==> src/rtl/esdi_pkg.sv <==
// Shared types and helpers for the ESDI serial command/status engine.
// The frame on the wire is always a data word followed by one odd-parity bit.
package esdi_pkg;

    localparam int DEF_WORD_W  = 16;
    localparam int DEF_FRAME_W = DEF_WORD_W + 1;

    typedef enum logic [2:0] {
        IDLE,
        C_SETUP,
        C_REQ,
        C_REL,
        R_REQ,
        R_REL,
        FINISH
    } esdi_state_e;

    // Bit that makes the total number of ones odd; callers zero-extend narrower words.
    function automatic logic odd_parity(input logic [63:0] v);
        return ~^v;
    endfunction

endpackage

==> src/rtl/esdi_sync.sv <==
// Multi-flop synchroniser for one asynchronous drive input.
// The output becomes valid STAGES clk edges after the input settles.
module esdi_sync #(
    parameter int STAGES = 2
) (
    input  logic clk,
    input  logic resetn,
    input  logic d,
    output logic q
);

    logic [STAGES-1:0] sync_reg;

    always_ff @(posedge clk) begin
        if (!resetn) begin
            sync_reg <= '0;
        end else begin
            sync_reg <= {sync_reg[STAGES-2:0], d};
        end
    end

    assign q = sync_reg[STAGES-1];

endmodule

==> src/rtl/esdi_serial_cmd.sv <==
// Host-side ESDI serial command/status engine: shifts a command frame out over
// COMMAND DATA with the TRANSFER REQ/ACK handshake, then reads back status frames.
module esdi_serial_cmd
    import esdi_pkg::*;
#(
    parameter int WORD_W         = DEF_WORD_W,
    parameter int MAX_RESP       = 4,
    parameter int SETUP_CYCLES   = 8,
    parameter int TIMEOUT_CYCLES = 65535,
    parameter int SYNC_STAGES    = 2,
    localparam int RN_W          = $clog2(MAX_RESP + 1)
) (
    input  logic              clk,
    input  logic              resetn,
    input  logic              cmd_valid,
    output logic              cmd_ready,
    input  logic [WORD_W-1:0] cmd_word,
    input  logic [RN_W-1:0]   cmd_resp_n,
    output logic              resp_valid,
    output logic [WORD_W-1:0] resp_word,
    output logic              resp_parity_err,
    output logic              done,
    output logic              err_timeout,
    output logic              attention,
    output logic              cmd_complete,
    output logic              esdi_transfer_req,
    output logic              esdi_command_data,
    input  logic              esdi_transfer_ack,
    input  logic              esdi_confstat_data,
    input  logic              esdi_command_complete,
    input  logic              esdi_attention
);

    localparam int FRAME_W = WORD_W + 1;
    localparam int BC_W    = $clog2(FRAME_W + 1);
    localparam int TMR_W   = $clog2(TIMEOUT_CYCLES + SETUP_CYCLES + 1);

    logic [3:0] async_in;
    logic [3:0] sync_out;
    logic       ack_s;
    logic       conf_s;

    assign async_in = {esdi_attention, esdi_command_complete, esdi_confstat_data, esdi_transfer_ack};

    genvar gi;
    for (gi = 0; gi < 4; gi++) begin : g_sync
        esdi_sync #(.STAGES(SYNC_STAGES)) u_sync (
            .clk    (clk),
            .resetn (resetn),
            .d      (async_in[gi]),
            .q      (sync_out[gi])
        );
    end

    assign ack_s        = sync_out[0];
    assign conf_s       = sync_out[1];
    assign cmd_complete = sync_out[2];
    assign attention    = sync_out[3];

    esdi_state_e        state_reg, state_next;
    logic [FRAME_W-1:0] shift_reg, shift_next;
    logic [BC_W-1:0]    bit_cnt_reg, bit_cnt_next;
    logic [RN_W-1:0]    resp_n_reg, resp_n_next;
    logic [TMR_W-1:0]   timer_reg, timer_next;
    logic               tmo_reg, tmo_next;
    logic               resp_valid_reg, resp_valid_next;
    logic [WORD_W-1:0]  resp_word_reg, resp_word_next;
    logic               resp_err_reg, resp_err_next;
    logic               req_reg, req_next;
    logic               cdata_reg, cdata_next;
    logic               expired;

    assign expired = (timer_reg == TMR_W'(TIMEOUT_CYCLES - 1));

    always_comb begin
        state_next      = state_reg;
        shift_next      = shift_reg;
        bit_cnt_next    = bit_cnt_reg;
        resp_n_next     = resp_n_reg;
        tmo_next        = tmo_reg;
        resp_valid_next = 1'b0;
        resp_word_next  = resp_word_reg;
        resp_err_next   = resp_err_reg;
        case (state_reg)
            IDLE: begin
                if (cmd_valid) begin
                    shift_next   = {cmd_word, odd_parity(64'(cmd_word))};
                    resp_n_next  = (cmd_resp_n > RN_W'(MAX_RESP)) ? RN_W'(MAX_RESP) : cmd_resp_n;
                    bit_cnt_next = BC_W'(FRAME_W);
                    tmo_next     = 1'b0;
                    state_next   = C_SETUP;
                end
            end
            C_SETUP: begin
                if (timer_reg == TMR_W'(SETUP_CYCLES - 1)) state_next = C_REQ;
            end
            C_REQ: begin
                if (ack_s) begin
                    state_next = C_REL;
                end else if (expired) begin
                    tmo_next   = 1'b1;
                    state_next = FINISH;
                end
            end
            C_REL: begin
                if (!ack_s) begin
                    shift_next   = shift_reg << 1;
                    bit_cnt_next = bit_cnt_reg - 1'b1;
                    if (bit_cnt_reg == BC_W'(1)) begin
                        bit_cnt_next = BC_W'(FRAME_W);
                        state_next   = (resp_n_reg != '0) ? R_REQ : FINISH;
                    end else begin
                        state_next = C_SETUP;
                    end
                end else if (expired) begin
                    tmo_next   = 1'b1;
                    state_next = FINISH;
                end
            end
            R_REQ: begin
                // Data is sampled on the ack cycle; it passed the same sync depth as ack.
                if (ack_s) begin
                    shift_next   = {shift_reg[FRAME_W-2:0], conf_s};
                    bit_cnt_next = bit_cnt_reg - 1'b1;
                    state_next   = R_REL;
                end else if (expired) begin
                    tmo_next   = 1'b1;
                    state_next = FINISH;
                end
            end
            R_REL: begin
                if (!ack_s) begin
                    if (bit_cnt_reg == '0) begin
                        resp_valid_next = 1'b1;
                        resp_word_next  = shift_reg[FRAME_W-1:1];
                        resp_err_next   = ((^shift_reg) != 1'b1);
                        resp_n_next     = resp_n_reg - 1'b1;
                        bit_cnt_next    = BC_W'(FRAME_W);
                        state_next      = (resp_n_reg == RN_W'(1)) ? FINISH : R_REQ;
                    end else begin
                        state_next = R_REQ;
                    end
                end else if (expired) begin
                    tmo_next   = 1'b1;
                    state_next = FINISH;
                end
            end
            FINISH:  state_next = IDLE;
            default: state_next = IDLE;
        endcase

        timer_next = (state_next != state_reg || state_reg == IDLE) ? '0 : timer_reg + 1'b1;
        // Pin drivers are registered from the next state so they never glitch.
        req_next   = (state_next == C_REQ) || (state_next == R_REQ);
        cdata_next = (state_next == C_SETUP || state_next == C_REQ || state_next == C_REL)
                     ? shift_next[FRAME_W-1] : 1'b0;
    end

    always_ff @(posedge clk) begin
        if (!resetn) begin
            state_reg      <= IDLE;
            shift_reg      <= '0;
            bit_cnt_reg    <= '0;
            resp_n_reg     <= '0;
            timer_reg      <= '0;
            tmo_reg        <= 1'b0;
            resp_valid_reg <= 1'b0;
            resp_word_reg  <= '0;
            resp_err_reg   <= 1'b0;
            req_reg        <= 1'b0;
            cdata_reg      <= 1'b0;
        end else begin
            state_reg      <= state_next;
            shift_reg      <= shift_next;
            bit_cnt_reg    <= bit_cnt_next;
            resp_n_reg     <= resp_n_next;
            timer_reg      <= timer_next;
            tmo_reg        <= tmo_next;
            resp_valid_reg <= resp_valid_next;
            resp_word_reg  <= resp_word_next;
            resp_err_reg   <= resp_err_next;
            req_reg        <= req_next;
            cdata_reg      <= cdata_next;
        end
    end

    assign cmd_ready         = (state_reg == IDLE);
    assign done              = (state_reg == FINISH);
    assign err_timeout       = done & tmo_reg;
    assign resp_valid        = resp_valid_reg;
    assign resp_word         = resp_word_reg;
    assign resp_parity_err   = resp_err_reg;
    assign esdi_transfer_req = req_reg;
    assign esdi_command_data = cdata_reg;

endmodule

==> config.mk <==
export PLATFORM = asap7
export DESIGN_NAME = esdi_serial_cmd
export DESIGN_NICKNAME = d
export VERILOG_FILES = /design/src/rtl/esdi_pkg.sv /design/src/rtl/esdi_sync.sv /design/src/rtl/esdi_serial_cmd.sv
export SDC_FILE = /design/constraint.sdc
export NUM_CORES = 1
export LEC_CHECK = 0
export BUFFER_PORTS_ARGS = -buffer_cell BUFx2_ASAP7_75t_R
export CORE_ASPECT_RATIO = 1.5
export CORE_MARGIN = 1.2
export CORE_UTILIZATION = 55
export CORNER = TC
export CTS_BUF_LIST = BUFx16f_ASAP7_75t_R
export CTS_CLUSTER_SIZE = 16
export DETAILED_ROUTE_END_ITERATION = 7
export MAX_ROUTING_LAYER = M5
export PLACE_DENSITY = 0.78
export SLEW_MARGIN = 10
export SYNTH_ARGS = -nofsm -noshare
export SYNTH_HDL_FRONTEND = slang
export SYNTH_SLANG_ARGS = --single-unit
==> constraint.sdc <==
# times in ps, capacitances in fF
create_clock -name clk -period 440 [get_ports clk]
set_input_delay 66 -clock clk [delete_from_list [all_inputs] [get_ports clk]]
set_output_delay 66 -clock clk [all_outputs]
set_load 3 [all_outputs]
# Word level (Yosys, flattened, before mapping)
# Index checks and enable logic that the tools add are counted.
word_totals:
  register_bits: 74
  inputBits: 26
  output_inout_bits: 25
  word_cells: 104
classes:
  n_addsub: 3
  order_cmp: 1
  n_eq_ne: 22
  mux: 34
  bitwise_logic: 5
  reduce_logical: 23
op_table:
  columns: ["op", "count"]
  rows:
  - ["$reduce_xnor A64 Y1", 1]
  - ["$mux W17", 3]
  - ["$pmux W17 S3", 1]
  - ["$mux W3", 12]
  - ["$mux W5", 6]
  - ["$pmux W5 S4", 1]
  - ["$pmux W3 S6", 1]
  - ["$add A17 B1 Y17 const B", 1]
  - ["$eq A17 B16 Y1 const B", 1]
  - ["$eq A17 B3 Y1 const B", 1]
  - ["$reduce_xor A17 Y1", 1]
  - ["$eq A3 B2 Y1 const B", 4]
  - ["$eq A3 B3 Y1 const B", 4]
  - ["$reduce_and A4 Y1", 3]
  - ["$ne A2 B2 Y1 const B", 5]
  - ["$eq A3 B1 Y1 const B", 3]
  - ["$reduce_bool A3 Y1", 3]
  - ["$mux W2", 3]
  - ["$pmux W3 S2", 1]
  - ["$reduce_and A6 Y1", 1]
  - ["$reduce_or A2 Y1", 3]
  - ["$eq A5 B1 Y1 const B", 1]
  - ["$logic_not A5 Y1", 1]
  - ["$mux W1", 5]
  - ["15 further kinds", 22]

# Longest topological paths before layout
# Gate-level depths: netlist (run 1).
logic_depth:
  word_depth: 9
  depth_mapped: 9
  mapped_depth_nobuf: 6

# Hierarchy
# A second synthesis (run 1) with hierarchy kept.
hier_totals:
  cells_unflattened: 446
  area_unflattened_um2: 59.166
by_module_without_submodules:
  columns: ["mod", "n_inst", "cells_each", "area_each_um2", "seq_area_each_um2"]
  rows:
  - ["esdi_serial_cmd", 1, 422, 55.258, 19.246]
  - ["esdi_sync", 4, 6, 0.977, 0.583]

# Worst setup path after synthesis (run 1)
# Ideal clock, no wire load.
synth_timing:
  kind: "reg-to-reg"
  from: "reg state_reg[2]"
  to: "reg timer_reg[10]"
  setup_time_ps: 20.5
  t_arrival_ps: 315.6
  required_time_ps: 419.5
  setup_slack_ps: 104.0
  stages_incl_launch_ff: 9
  n_path_buf: 2
  synth_period_minus_slack_ps: 336.0
  cell_sequence: "DFFHQNx1 > INVx1 > OR3x1 > NOR2x1 > AO221x1 > BUFx3 > OA21x2 > BUFx2 > AND4x2"
synth_via:
  elab_chain_len: 6
  word_cells_on_any_way: 17
  cone_classes: "eq/ne: 6; mux: 8; reduce/logical: 3"
synth_rtl:
  columns: ["element", "line_no", "rtl"]
  rows:
  - ["start, declared", "esdi_serial_cmd.sv:60", "esdi_state_e state_reg, state_next;"]
  - ["start signal, assigned", "esdi_serial_cmd.sv:173", "state_reg <= state_next;"]
  - ["$mux W3", null, null]
  - ["$mux W3, on equally long branches", null, null]
  - ["$pmux W3 S6", "esdi_serial_cmd.sv:84", "case (state_reg)"]
  - ["$ne A3 B3 Y1", "esdi_serial_cmd.sv:152", "timer_next = (state_next != state_reg || state_reg == IDLE) ? '0 : timer_reg + 1'b1;"]
  - ["$logic_or A1 B1 Y1 *", "esdi_serial_cmd.sv:152", null]
  - ["$reduce_or A2 Y1 (no source line) *", null, null]
  - ["end signal, assigned", "esdi_serial_cmd.sv:177", "timer_reg <= timer_next;"]
  - ["end, declared", "esdi_serial_cmd.sv:64", "logic [TMR_W-1:0] timer_reg, timer_next;"]
# Every way passes the cells marked *; elsewhere a longest branch is shown, timed or not.
# A chain may end at the register's enable or synchronous reset.

# Worst setup path in the final report (run 1)
layout_timing:
  from: "reg state_reg[1]"
  to: "reg timer_reg[1]"
# The elaborated chain is that of the path after synthesis.

==> results.sh, run 1 <==
export IMPL_status="finished clean"
export IMPL_p_sw_share_pct=23.78
export IMPL_cts_made_buffers=9
export IMPL_fin_worst_skew_ps=4.955
export IMPL_cts_sinks=74
export IMPL_synth_fp_nets=460
export IMPL_cts_setup_buffers=0
export IMPL_ant_nets=0
export IMPL_crit_start="state_reg[1]"
export IMPL_clock_latency_ps=48
export IMPL_vias_per_cell=7.035
export IMPL_ctsRootBufferMaster="BUFx16f"
export IMPL_p_leak_nw=62.70
export IMPL_max_cap_violations=0
export IMPL_finalNetCount=504
export IMPL_relSlewSlack_pct=62.46
export IMPL_final_cell_area_sq_um=66.95
export IMPL_post_route_util_pct=64.82
export IMPL_clockBufferDepth=2
export IMPL_overflow=0
export IMPL_crit_path_top_delay_cell="DFFHQNx1"
export IMPL_dr_total_vias=4045
export IMPL_max_stage_delay_ps=96
export IMPL_hp_class="input port to flop"
export IMPL_cp_required_ps=473
export IMPL_area_growth_pct=14.83
export IMPL_grt_first_pass_wirelength_mm=1.769
export IMPL_dp_hpwl_um=818.8
export IMPL_post_cts_resized=0
export IMPL_synth_area_per_cell_sq_um=0.1343
export IMPL_rsz0062_at_grt="false"
export IMPL_setup_viol=0
export IMPL_post_drt_wl_per_cell_um=1.923
export IMPL_wl_mm=1.106
export IMPL_worst_slew_pin_slew_ps=120.1
export IMPL_vdd_drop_max_mv=3.085
export IMPL_cts_hold_buf=0
export IMPL_cts_htree_levels=3
export IMPL_final_common_cell="DFFHQNx1"
export IMPL_max_freq_ghz=2.737
export IMPL_clkTransAtPathRegs_ps=12
export IMPL_p_per_area_mw_per_mm2=8155
export IMPL_ys_async_sr_fraction_pct=0
export IMPL_route_detailed_drc=0
export IMPL_syn_inst=434
export IMPL_die_h_um=15.01
export IMPL_cp_max_fo=17
export IMPL_rows=46
export IMPL_ios=51
export IMPL_slew_viol_final=0
export IMPL_antenna_cells=0
export IMPL_routabilityCongestion=0.5925
export IMPL_cts_tree="done"
export IMPL_fin_tns_setup_ps=0
export IMPL_crit_type="flop to flop"
export IMPL_place_area_sq_um=63.38
export IMPL_start_util_pct=56.45
export IMPL_pwr_share_comb_pct=15.2
export IMPL_grt_use_total_pct=11.04
export IMPL_power_total_uw=546.0
export IMPL_finalCriticalPeriod_ps=365.4
export IMPL_ys_types=36
export IMPL_endpoint_kind="flop"
export IMPL_drt_iter0_markers=155
export IMPL_ys_seq_area_share_pct=37.01
export IMPL_ys_warn_count=1
export IMPL_cp_cell_sequence="INVx1 > OR3x1 > AOI21x1 > AO221x2 > OA21x2 > AND4x2"
export IMPL_switching_power_uw=129.8
export IMPL_p_seq_share_pct=39.7
export IMPL_synth_area_sq_um=58.31
export IMPL_rr_startpoint="state_reg[1]"
export IMPL_synth_ff_type="DFFHQNx1"
export IMPL_core_area_sq_um=103.3
export IMPL_startpoint_type="flop"
export IMPL_place_port_buffers=50
export IMPL_layout_common_cells="DFFHQNx1, INVx1, BUFx2, OA211x2, XNOR2x2"
export IMPL_hold_start="esdi_confstat_data"
export IMPL_grt_pass1_vias=3886
export IMPL_grt_max_degree=49
export IMPL_fp_dieW_um=10.81
export IMPL_first_pass_iters=4
export IMPL_ys_seq_elements=74
export IMPL_power_share_clock_pct=45.1
export IMPL_drive_gt1_share_pct=47.00
export IMPL_arrival_ps=398
export IMPL_die_area_sq_um=162.2
export IMPL_final_period_utilization_pct=83.04
export IMPL_hold_viol_final=0
export IMPL_p_int_uw=416.1
[worst max-delay path, delay by kind of cell (launching register included)]
kind / cells / cell delay (ps)
buffers and inverters: 1 / 49
and+or+nand+nor: 2 / 98
AOI/OAI and AO/OA: 3 / 103
DFF: 1 / 96
[layout make-up]
cell class	instances	area [sq um]
Sequential cell	74	21.58
Timing Repair Buffer	56	4.170
Inverter	54	2.377
Fill cell	575	36.33
Clock inverter	6	0.3645
Clock buffer	10	3.208
Multi-Input combinational cell	283	32.57
Tap cell	92	2.683
[logic make-up (layout without fill, tap and decap cells)]
family | count (synthesis) | count (layout) | synth area share (%)
and+or+nand+nor | 140 | 140 | 23.11
AOI/OAI and AO/OA | 99 | 99 | 20.66
buffers and inverters | 77 | 126 | 7.127
DFF | 74 | 74 | 37.01
xor gates and xnor gates | 44 | 44 | 12.10
[metrics by stage]
| step | hold WS (ps) | setup slack, ps | std cells |
|---|---|---|---|
| after global placement | 49.04 | 85.56 | 559 |
| after detailed placement | 49.63 | 76.42 | 559 |
| after CTS | 35.99 | 78.41 | 575 |
| final | 37.38 | 74.63 | 575 |
| after floorplan | 48.86 | 104.0 | 434 |
| after global routing | 35.53 | 66.16 | 575 |
[routing by layer]
metal	GRT usage (%)	wire [um]	vias to the layer above	part of all wire, %
M1	-	-	1618	-
M2	15.21	355	2152	32
M3	20.01	621	225	56
M4	2.319	83	50	7.5
M5	3.003	45	0	4.1
M6	-	0	0	0
M7	-	0	-	0
[worst paths after layout]
path | endpoint | slack (ps) | cells past startpoint
setup / recovery | timer_reg[1] | 75 | 6
hold / removal | g_sync[1].u_sync.sync_reg[0] | 37 | 2
setup reg to reg | timer_reg[1] | 75 | 6
hold reg to reg | g_sync[2].u_sync.sync_reg[1] | 49 | 1
[power by group through the flow]
stage                     registers, mW  clock network (mW)  logic [mW]
after global placement            0.222                   0      0.0811
after detailed placement          0.222                   0      0.0820
after global routing              0.217               0.254      0.0857
after CTS                         0.217               0.248      0.0825
final                             0.217               0.246      0.0827
after floorplan                   0.220                   0      0.0727
[cell usage after synthesis, drive strengths merged, types with 8 or more instances]
cell / number / area share [%]
OR3: 15 / 2.3
AO21: 8 / 1.2
XOR2: 13 / 3.6
AND3: 13 / 2.0
AO221: 17 / 4.3
OR2: 16 / 2.5
AND2: 23 / 3.5
INV: 54 / 4.1
DFFHQN: 74 / 37
AND4: 25 / 4.8
XNOR2: 31 / 8.5
OAI21: 8 / 1.6
NAND2: 15 / 2.3
NOR2: 16 / 2.4
BUF: 23 / 3.1
OA21: 15 / 2.6
OA211: 36 / 7.2
(Power assumes the default switching activity.)
==> inputs of run 2 (changes only) <==
--- a/config.mk
+++ b/config.mk
@@ -5,6 +5,7 @@
 export SDC_FILE = /design/constraint.sdc
 export NUM_CORES = 1
 export LEC_CHECK = 0
+export ABC_AREA = 1
 export BUFFER_PORTS_ARGS = -buffer_cell BUFx2_ASAP7_75t_R
 export CORE_ASPECT_RATIO = 1.5
 export CORE_MARGIN = 1.2
==> constraint.sdc (replaced) <==
# times in ps, capacitances in fF
create_clock -name clk -period 354 [get_ports clk]
set_input_delay 53.1 -clock clk [delete_from_list [all_inputs] [get_ports clk]]
set_output_delay 53.1 -clock clk [all_outputs]
set_load 3 [all_outputs]
==> run 2 against run 1 <==
First-iteration DRC count down 34%. Setup slack got worse by 51 ps. Critical path depth increased by 4. Area after synthesis grew 12%. Synthesized cell count rose by 18%. Critical path type unchanged.
==> results.sh, run 2 <==
export IMPL_synth_top_area_share_pct=33.05
export IMPL_p_seq_share_pct=39.0
export IMPL_r2r_end="timer_reg[7]"
export IMPL_p_int_uw=502.5
export IMPL_place_area_sq_um=71.02
export IMPL_dp_hpwl_um=882.2
export IMPL_rsz0062_at_grt="false"
export IMPL_synth_fp_nets=537
export IMPL_cts_hold_buf=0
export IMPL_setup_viol=0
export IMPL_drt_iter0_markers=102
export IMPL_grt_use_total_pct=10.73
export IMPL_cp_required_ps=384
export IMPL_crit_top_cell="BUFx3"
export IMPL_rows=48
export IMPL_hold_start="esdi_command_complete"
export IMPL_start_util_pct=57.23
export IMPL_route_detailed_drc=0
export IMPL_final_period_utilization_pct=93.30
export IMPL_cp_cell_sequence="INVx8 > AND3x1 > BUFx3 > INVx5 > NOR2x2 > NAND2x1 > NAND3x1 > OAI21x1 > BUFx3 > AOI211x1"
export IMPL_startpoint_type="flop"
export IMPL_fin_worst_skew_ps=3.970
export IMPL_synth_area_per_cell_sq_um=0.1278
export IMPL_antenna_cells=0
export IMPL_post_drt_wl_per_cell_um=1.704
export IMPL_synthTopCellsByCount="DFFHQNx1, INVx1, NOR2x1"
export IMPL_pwr_share_comb_pct=16.0
export IMPL_ys_seq_elements=74
export IMPL_post_route_util_pct=65.54
export IMPL_grt_first_pass_wirelength_mm=1.888
export IMPL_holdPathEnd="g_sync[2].u_sync.sync_reg[0]"
export IMPL_grt_pass1_vias=4305
export IMPL_finalCriticalPeriod_ps=330.3
export IMPL_crit_path_top_delay_cell="DFFHQNx1"
export IMPL_hold_viol_final=0
export IMPL_wl_mm=1.138
export IMPL_dr_total_vias=4265
export IMPL_cts_made_buffers=9
export IMPL_dp_cells=652
export IMPL_p_sw_share_pct=25.85
export IMPL_status="finished clean"
export IMPL_rr_startpoint="state_reg[2]"
export IMPL_area_growth_pct=14.52
export IMPL_cts_setup_buffers=0
export IMPL_p_leak_nw=67.37
export IMPL_power_share_clock_pct=45.0
export IMPL_cts_tree="done"
export IMPL_r2r_cells=10
export IMPL_crit_type="flop to flop"
export IMPL_ys_warn_count=1
export IMPL_worst_slew_pin_slew_ps=110.8
export IMPL_synth_area_sq_um=65.29
export IMPL_endpoint_kind="flop"
export IMPL_hp_class="input port to flop"
export IMPL_final_cell_area_sq_um=74.77
export IMPL_ant_nets=0
export IMPL_critPathBufInv=4
export IMPL_final_cells=668
export IMPL_layout_common_cells="INVx1, DFFHQNx1, NOR2x1, BUFx2, OA21x2"
export IMPL_ys_types=33
export IMPL_post_cts_resized=0
export IMPL_max_cap_violations=0
export IMPL_finalNetCount=593
export IMPL_ios=51
export IMPL_switching_power_uw=175.2
export IMPL_cts_htree_levels=3
export IMPL_max_stage_delay_ps=80
export IMPL_ctsRootBufferMaster="BUFx16f"
export IMPL_vdd_drop_max_mv=3.406
export IMPL_arrival_ps=360
export IMPL_clock_latency_ps=49
export IMPL_holdPathStages=2
export IMPL_synth_area_leaders="DFFHQNx1, XOR2x2, OA21x2, NOR2x1, NAND2x1"
export IMPL_ys_async_sr_fraction_pct=0
export IMPL_cp_top_family="buffers and inverters"
export IMPL_core_area_sq_um=114.1
export IMPL_worst_slack_ps=23.72
export IMPL_first_pass_iters=4
export IMPL_vias_per_cell=6.385
export IMPL_max_freq_ghz=3.028
export IMPL_clockBufferDepth=2
export IMPL_die_h_um=15.74
export IMPL_crit_start="state_reg[2]"
export IMPL_fp_dieW_um=11.30
export IMPL_die_area_sq_um=177.8
export IMPL_place_port_buffers=50
export IMPL_cp_max_fo=17
export IMPL_grt_max_degree=41
export IMPL_drive_gt1_share_pct=37.41
export IMPL_cp_depth=10
export IMPL_slew_viol_final=0
export IMPL_overflow=0
export IMPL_fill_cells=572
export IMPL_fin_tns_setup_ps=0
export IMPL_ys_seq_area_share_pct=33.05
export IMPL_rrSetupSlack_ps=24
export IMPL_syn_inst=511
export IMPL_p_per_area_mw_per_mm2=9065
export IMPL_dp_slack_ps=23.07
export IMPL_routabilityCongestion=0.5925
export IMPL_cts_sinks=74
export IMPL_relSlewSlack_pct=65.36
export IMPL_synth_ff_type="DFFHQNx1"
export IMPL_yosys_area_top_type="DFFHQNx1"
export IMPL_clkTransAtPathRegs_ps=11
## run 2: changes by cell type after synthesis, moves of 21 or more
cell     delta
AO21x1     +22
INVx1      +21
NAND2x1    +25
NOR2x1     +36
OA211x2    -36
OA21x2     +32
XNOR2x2    -22
XOR2x2     +23
## run 2: area by class of cell
class | count | area (sq um) | share of cell area [%]
multi-input cells | 338 | 37.91 | 50.70
repair buffers | 65 | 5.016 | 6.708
clock buffers | 9 | 2.887 | 3.861
clock inverters | 7 | 0.8602 | 1.151
inverters | 79 | 3.718 | 4.973
well taps | 96 | 2.799 | 3.744
flip-flops and latches | 74 | 21.58 | 28.86
## run 2: cells by family (layout without fill, tap and decap cells)
logic type	Yosys count	in the layout	synth area share, %
buffers and inverters	99	160	8.888
AO/OA/AOI/OAI	133	133	23.05
AND/OR/NAND/NOR	160	160	23.96
XOR/XNOR	45	45	11.05
flip-flops	74	74	33.05
## run 2: stage by stage
step                      power, mW  hold slack, ps
after floorplan              0.3623           48.86
after global placement       0.3772           49.08
after detailed placement     0.3783           49.73
after CTS                    0.6799           22.58
after global routing         0.6928           22.22
final                        0.6777           24.17
## run 2: worst max path at each step
stage                         end  slack [ps]
floorplan           timer_reg[10]          43
global placement     shift_reg[0]          31
detailed placement   shift_reg[0]          23
CTS                  timer_reg[7]          24
global route         timer_reg[7]          11
finish               timer_reg[7]          24
## run 2: power by group through the flow
| stage | clock network, mW | logic, mW | registers, mW |
|---|---|---|---|
| after global placement | 0 | 0.107 | 0.270 |
| final | 0.305 | 0.108 | 0.264 |
| after floorplan | 0 | 0.0927 | 0.270 |
| after CTS | 0.307 | 0.108 | 0.265 |
| after global routing | 0.315 | 0.113 | 0.265 |
| after detailed placement | 0 | 0.108 | 0.270 |
## run 2: metal layers
metal | vias to the layer above | wire length, um | track usage [%] | part of all wire (%)
M7 | - | 0 | - | 0
M6 | 0 | 0 | - | 0
M5 | 0 | 51 | 3.090 | 4.5
M4 | 45 | 81 | 2.940 | 7.1
M3 | 154 | 636 | 19.04 | 56
M2 | 2300 | 369 | 14.54 | 32
M1 | 1766 | - | - | -
## run 2: worst register-to-register path, stage delays in order, from the launching register on
cell and delay (ps):
DFFHQNx1 80, INVx8 19, AND3x1 43, BUFx3 33, INVx5 12, NOR2x2 15, NAND2x1 13, NAND3x1 22
OAI21x1 13, BUFx3 36, AOI211x1 26
==> inputs of run 3 (changes only) <==
--- a/config.mk
+++ b/config.mk
@@ -9,13 +9,13 @@
 export BUFFER_PORTS_ARGS = -buffer_cell BUFx2_ASAP7_75t_R
 export CORE_ASPECT_RATIO = 1.5
 export CORE_MARGIN = 1.2
-export CORE_UTILIZATION = 55
+export CORE_UTILIZATION = 32
 export CORNER = TC
 export CTS_BUF_LIST = BUFx16f_ASAP7_75t_R
 export CTS_CLUSTER_SIZE = 16
 export DETAILED_ROUTE_END_ITERATION = 7
 export MAX_ROUTING_LAYER = M5
-export PLACE_DENSITY = 0.78
+export PLACE_DENSITY = 0.52
 export SLEW_MARGIN = 10
 export SYNTH_ARGS = -nofsm -noshare
 export SYNTH_HDL_FRONTEND = slang
==> run 3 against run 2 <==
Clock skew is 0.19 ps lower. Sequential cell count stayed put. First-iteration DRC count is 15% lower. Clock power is 9.8% higher. Count of clock-buffer cells in the layout is 2 higher. Via count is 1.8% lower. Setup slack worse by 1.4 ps. Critical path depth is 2 lower. Sequential share of layout area is 0.57 points lower. Sequential power hardly changed. Worst hold slack better by 0.12 ps.
==> results.sh, run 3 (synthesis results as in run 2) <==
export IMPL_dp_hpwl_um=996
export IMPL_fp_dieW_um=14.06
export IMPL_clkTransAtPathRegs_ps=11
export IMPL_cp_depth=8
export IMPL_arrival_ps=368
export IMPL_dr_total_vias=4187
export IMPL_ios=51
export IMPL_slew_viol_final=0
export IMPL_cts_htree_levels=3
export IMPL_cp_required_ps=390
export IMPL_drive_gt1_share_pct=37.67
export IMPL_seq_area_sq_um=21.58
export IMPL_cp_max_fo=17
export IMPL_rr_startpoint="state_reg[1]"
export IMPL_worst_slew_pin_slew_ps=111.5
export IMPL_grt_pass1_vias=4257
export IMPL_p_per_area_mw_per_mm2=9295
export IMPL_ctsRootBufferMaster="BUFx16f"
export IMPL_max_stage_delay_ps=83
export IMPL_crit_start="state_reg[1]"
export IMPL_max_cap_violations=0
export IMPL_grt_max_degree=41
export IMPL_multi_input_area_sq_um=37.91
export IMPL_cts_made_buffers=9
export IMPL_die_h_um=19.89
export IMPL_vias_per_cell=5.947
export IMPL_core_area_sq_um=200.6
export IMPL_ant_nets=0
export IMPL_hold_viol_final=0
export IMPL_cts_tree="done"
export IMPL_hold_start="esdi_command_complete"
export IMPL_drt_iter0_markers=87
export IMPL_post_cts_resized=0
export IMPL_r2r_cells=8
export IMPL_grt_use_total_pct=7.573
export IMPL_rrSetupSlack_ps=22
export IMPL_place_port_buffers=50
export IMPL_final_period_utilization_pct=93.69
export IMPL_endpoint_kind="flop"
export IMPL_rsz0062_at_grt="false"
export IMPL_wl_mm=1.266
export IMPL_antenna_cells=0
export IMPL_rows=64
export IMPL_cp_top_family="simple AND/OR/NAND/NOR gates"
export IMPL_finalCriticalPeriod_ps=331.7
export IMPL_post_drt_wl_per_cell_um=1.798
export IMPL_cts_hold_buf=0
export IMPL_layout_common_cells="INVx1, DFFHQNx1, NOR2x1, BUFx2, OA21x2"
export IMPL_clock_latency_ps=49
export IMPL_power_total_uw=709.1
export IMPL_crit_path_top_delay_cell="DFFHQNx1"
export IMPL_route_detailed_drc=0
export IMPL_fill_cells=976
export IMPL_overflow=0
export IMPL_grt_first_pass_wirelength_mm=2.050
export IMPL_relSlewSlack_pct=65.16
export IMPL_routabilityCongestion=0.6148
export IMPL_crit_type="flop to flop"
export IMPL_clockBufferDepth=2
export IMPL_cp_cell_sequence="NAND3x1 > NOR2x1 > NOR2x1 > AND2x2 > AOI21x1 > OAI21x1 > BUFx3 > AOI211x1"
export IMPL_first_pass_iters=4
export IMPL_p_leak_nw=68.84
export IMPL_critPathBufInv=1
export IMPL_r2r_end="timer_reg[4]"
export IMPL_status="finished clean"
export IMPL_cts_sinks=74
export IMPL_final_common_cell="INVx1"
export IMPL_crit_top_cell="NOR2x1"
export IMPL_cts_setup_buffers=0
export IMPL_area_growth_pct=16.84
export IMPL_post_route_util_pct=38.02
export IMPL_vdd_drop_max_mv=3.441
export IMPL_fin_tns_setup_ps=0
export IMPL_setup_viol=0
export IMPL_hp_class="input port to flop"
export IMPL_worstSetupEndpoint="timer_reg[4]"
export IMPL_max_freq_ghz=3.015
export IMPL_startpoint_type="flop"
export IMPL_start_util_pct=32.54
export IMPL_fin_worst_skew_ps=3.783
export IMPL_finalNetCount=597
export IMPL_die_area_sq_um=279.7
-- run 3: worst register-to-register path: stages (launching register included) --
cell,delay (ps)
DFFHQNx1,83
NAND3x1,58
NOR2x1,27
NOR2x1,14
AND2x2,23
AOI21x1,18
OAI21x1,19
BUFx3,41
AOI211x1,37
-- run 3: worst min-delay path by stage --
stage	end	slack (ps)	depth (start not counted)
6_report	g_sync[2].u_sync.sync_reg[0]	24	2
5_1_grt	g_sync[2].u_sync.sync_reg[0]	22	2
4_1_cts	g_sync[2].u_sync.sync_reg[0]	22	2
3_5_place_dp	g_sync[2].u_sync.sync_reg[1]	50	1
3_3_place_gp	g_sync[2].u_sync.sync_reg[1]	49	1
2_1_floorplan	g_sync[0].u_sync.sync_reg[1]	49	1
-- run 3: cell type report --
| cell class | count | area share [%] |
|---|---|---|
| timing repair buffer | 69 | 7.110 |
| tap | 128 | 4.893 |
| sequential | 74 | 28.29 |
| multi-input combinational | 338 | 49.69 |
| clock inverter | 5 | 0.5161 |
| inverter | 79 | 4.874 |
| clock buffer | 11 | 4.625 |
-- run 3: metrics by stage --
| step | setup WS [ps] | hold slack [ps] | std cells | area [sq um] |
|---|---|---|---|---|
| global placement | 31.10 | 49.34 | 688 | 72.36 |
| finish | 22.32 | 24.29 | 704 | 76.28 |
| detailed placement | 30.72 | 49.53 | 688 | 72.36 |
| global route | 7.050 | 22.45 | 704 | 76.28 |
| floorplan | 42.68 | 48.86 | 511 | 65.29 |
| CTS | 22.11 | 21.91 | 704 | 76.28 |
-- run 3: power breakdown --
part	switching (mW)	internal, mW	total [mW]
combinational	0.0500	0.0600	0.110
sequential	0.00553	0.259	0.264
clock	0.116	0.218	0.335
-- run 3: layer usage --
layer / GRT usage, % / wire (um) / vias up
M1: - / - / 1774
M4: 1.487 / 52 / 37
M6: - / 0 / 0
M5: 2.267 / 50 / 0
M2: 10.33 / 445 / 2269
M3: 13.81 / 717 / 107
M7: - / 0 / -
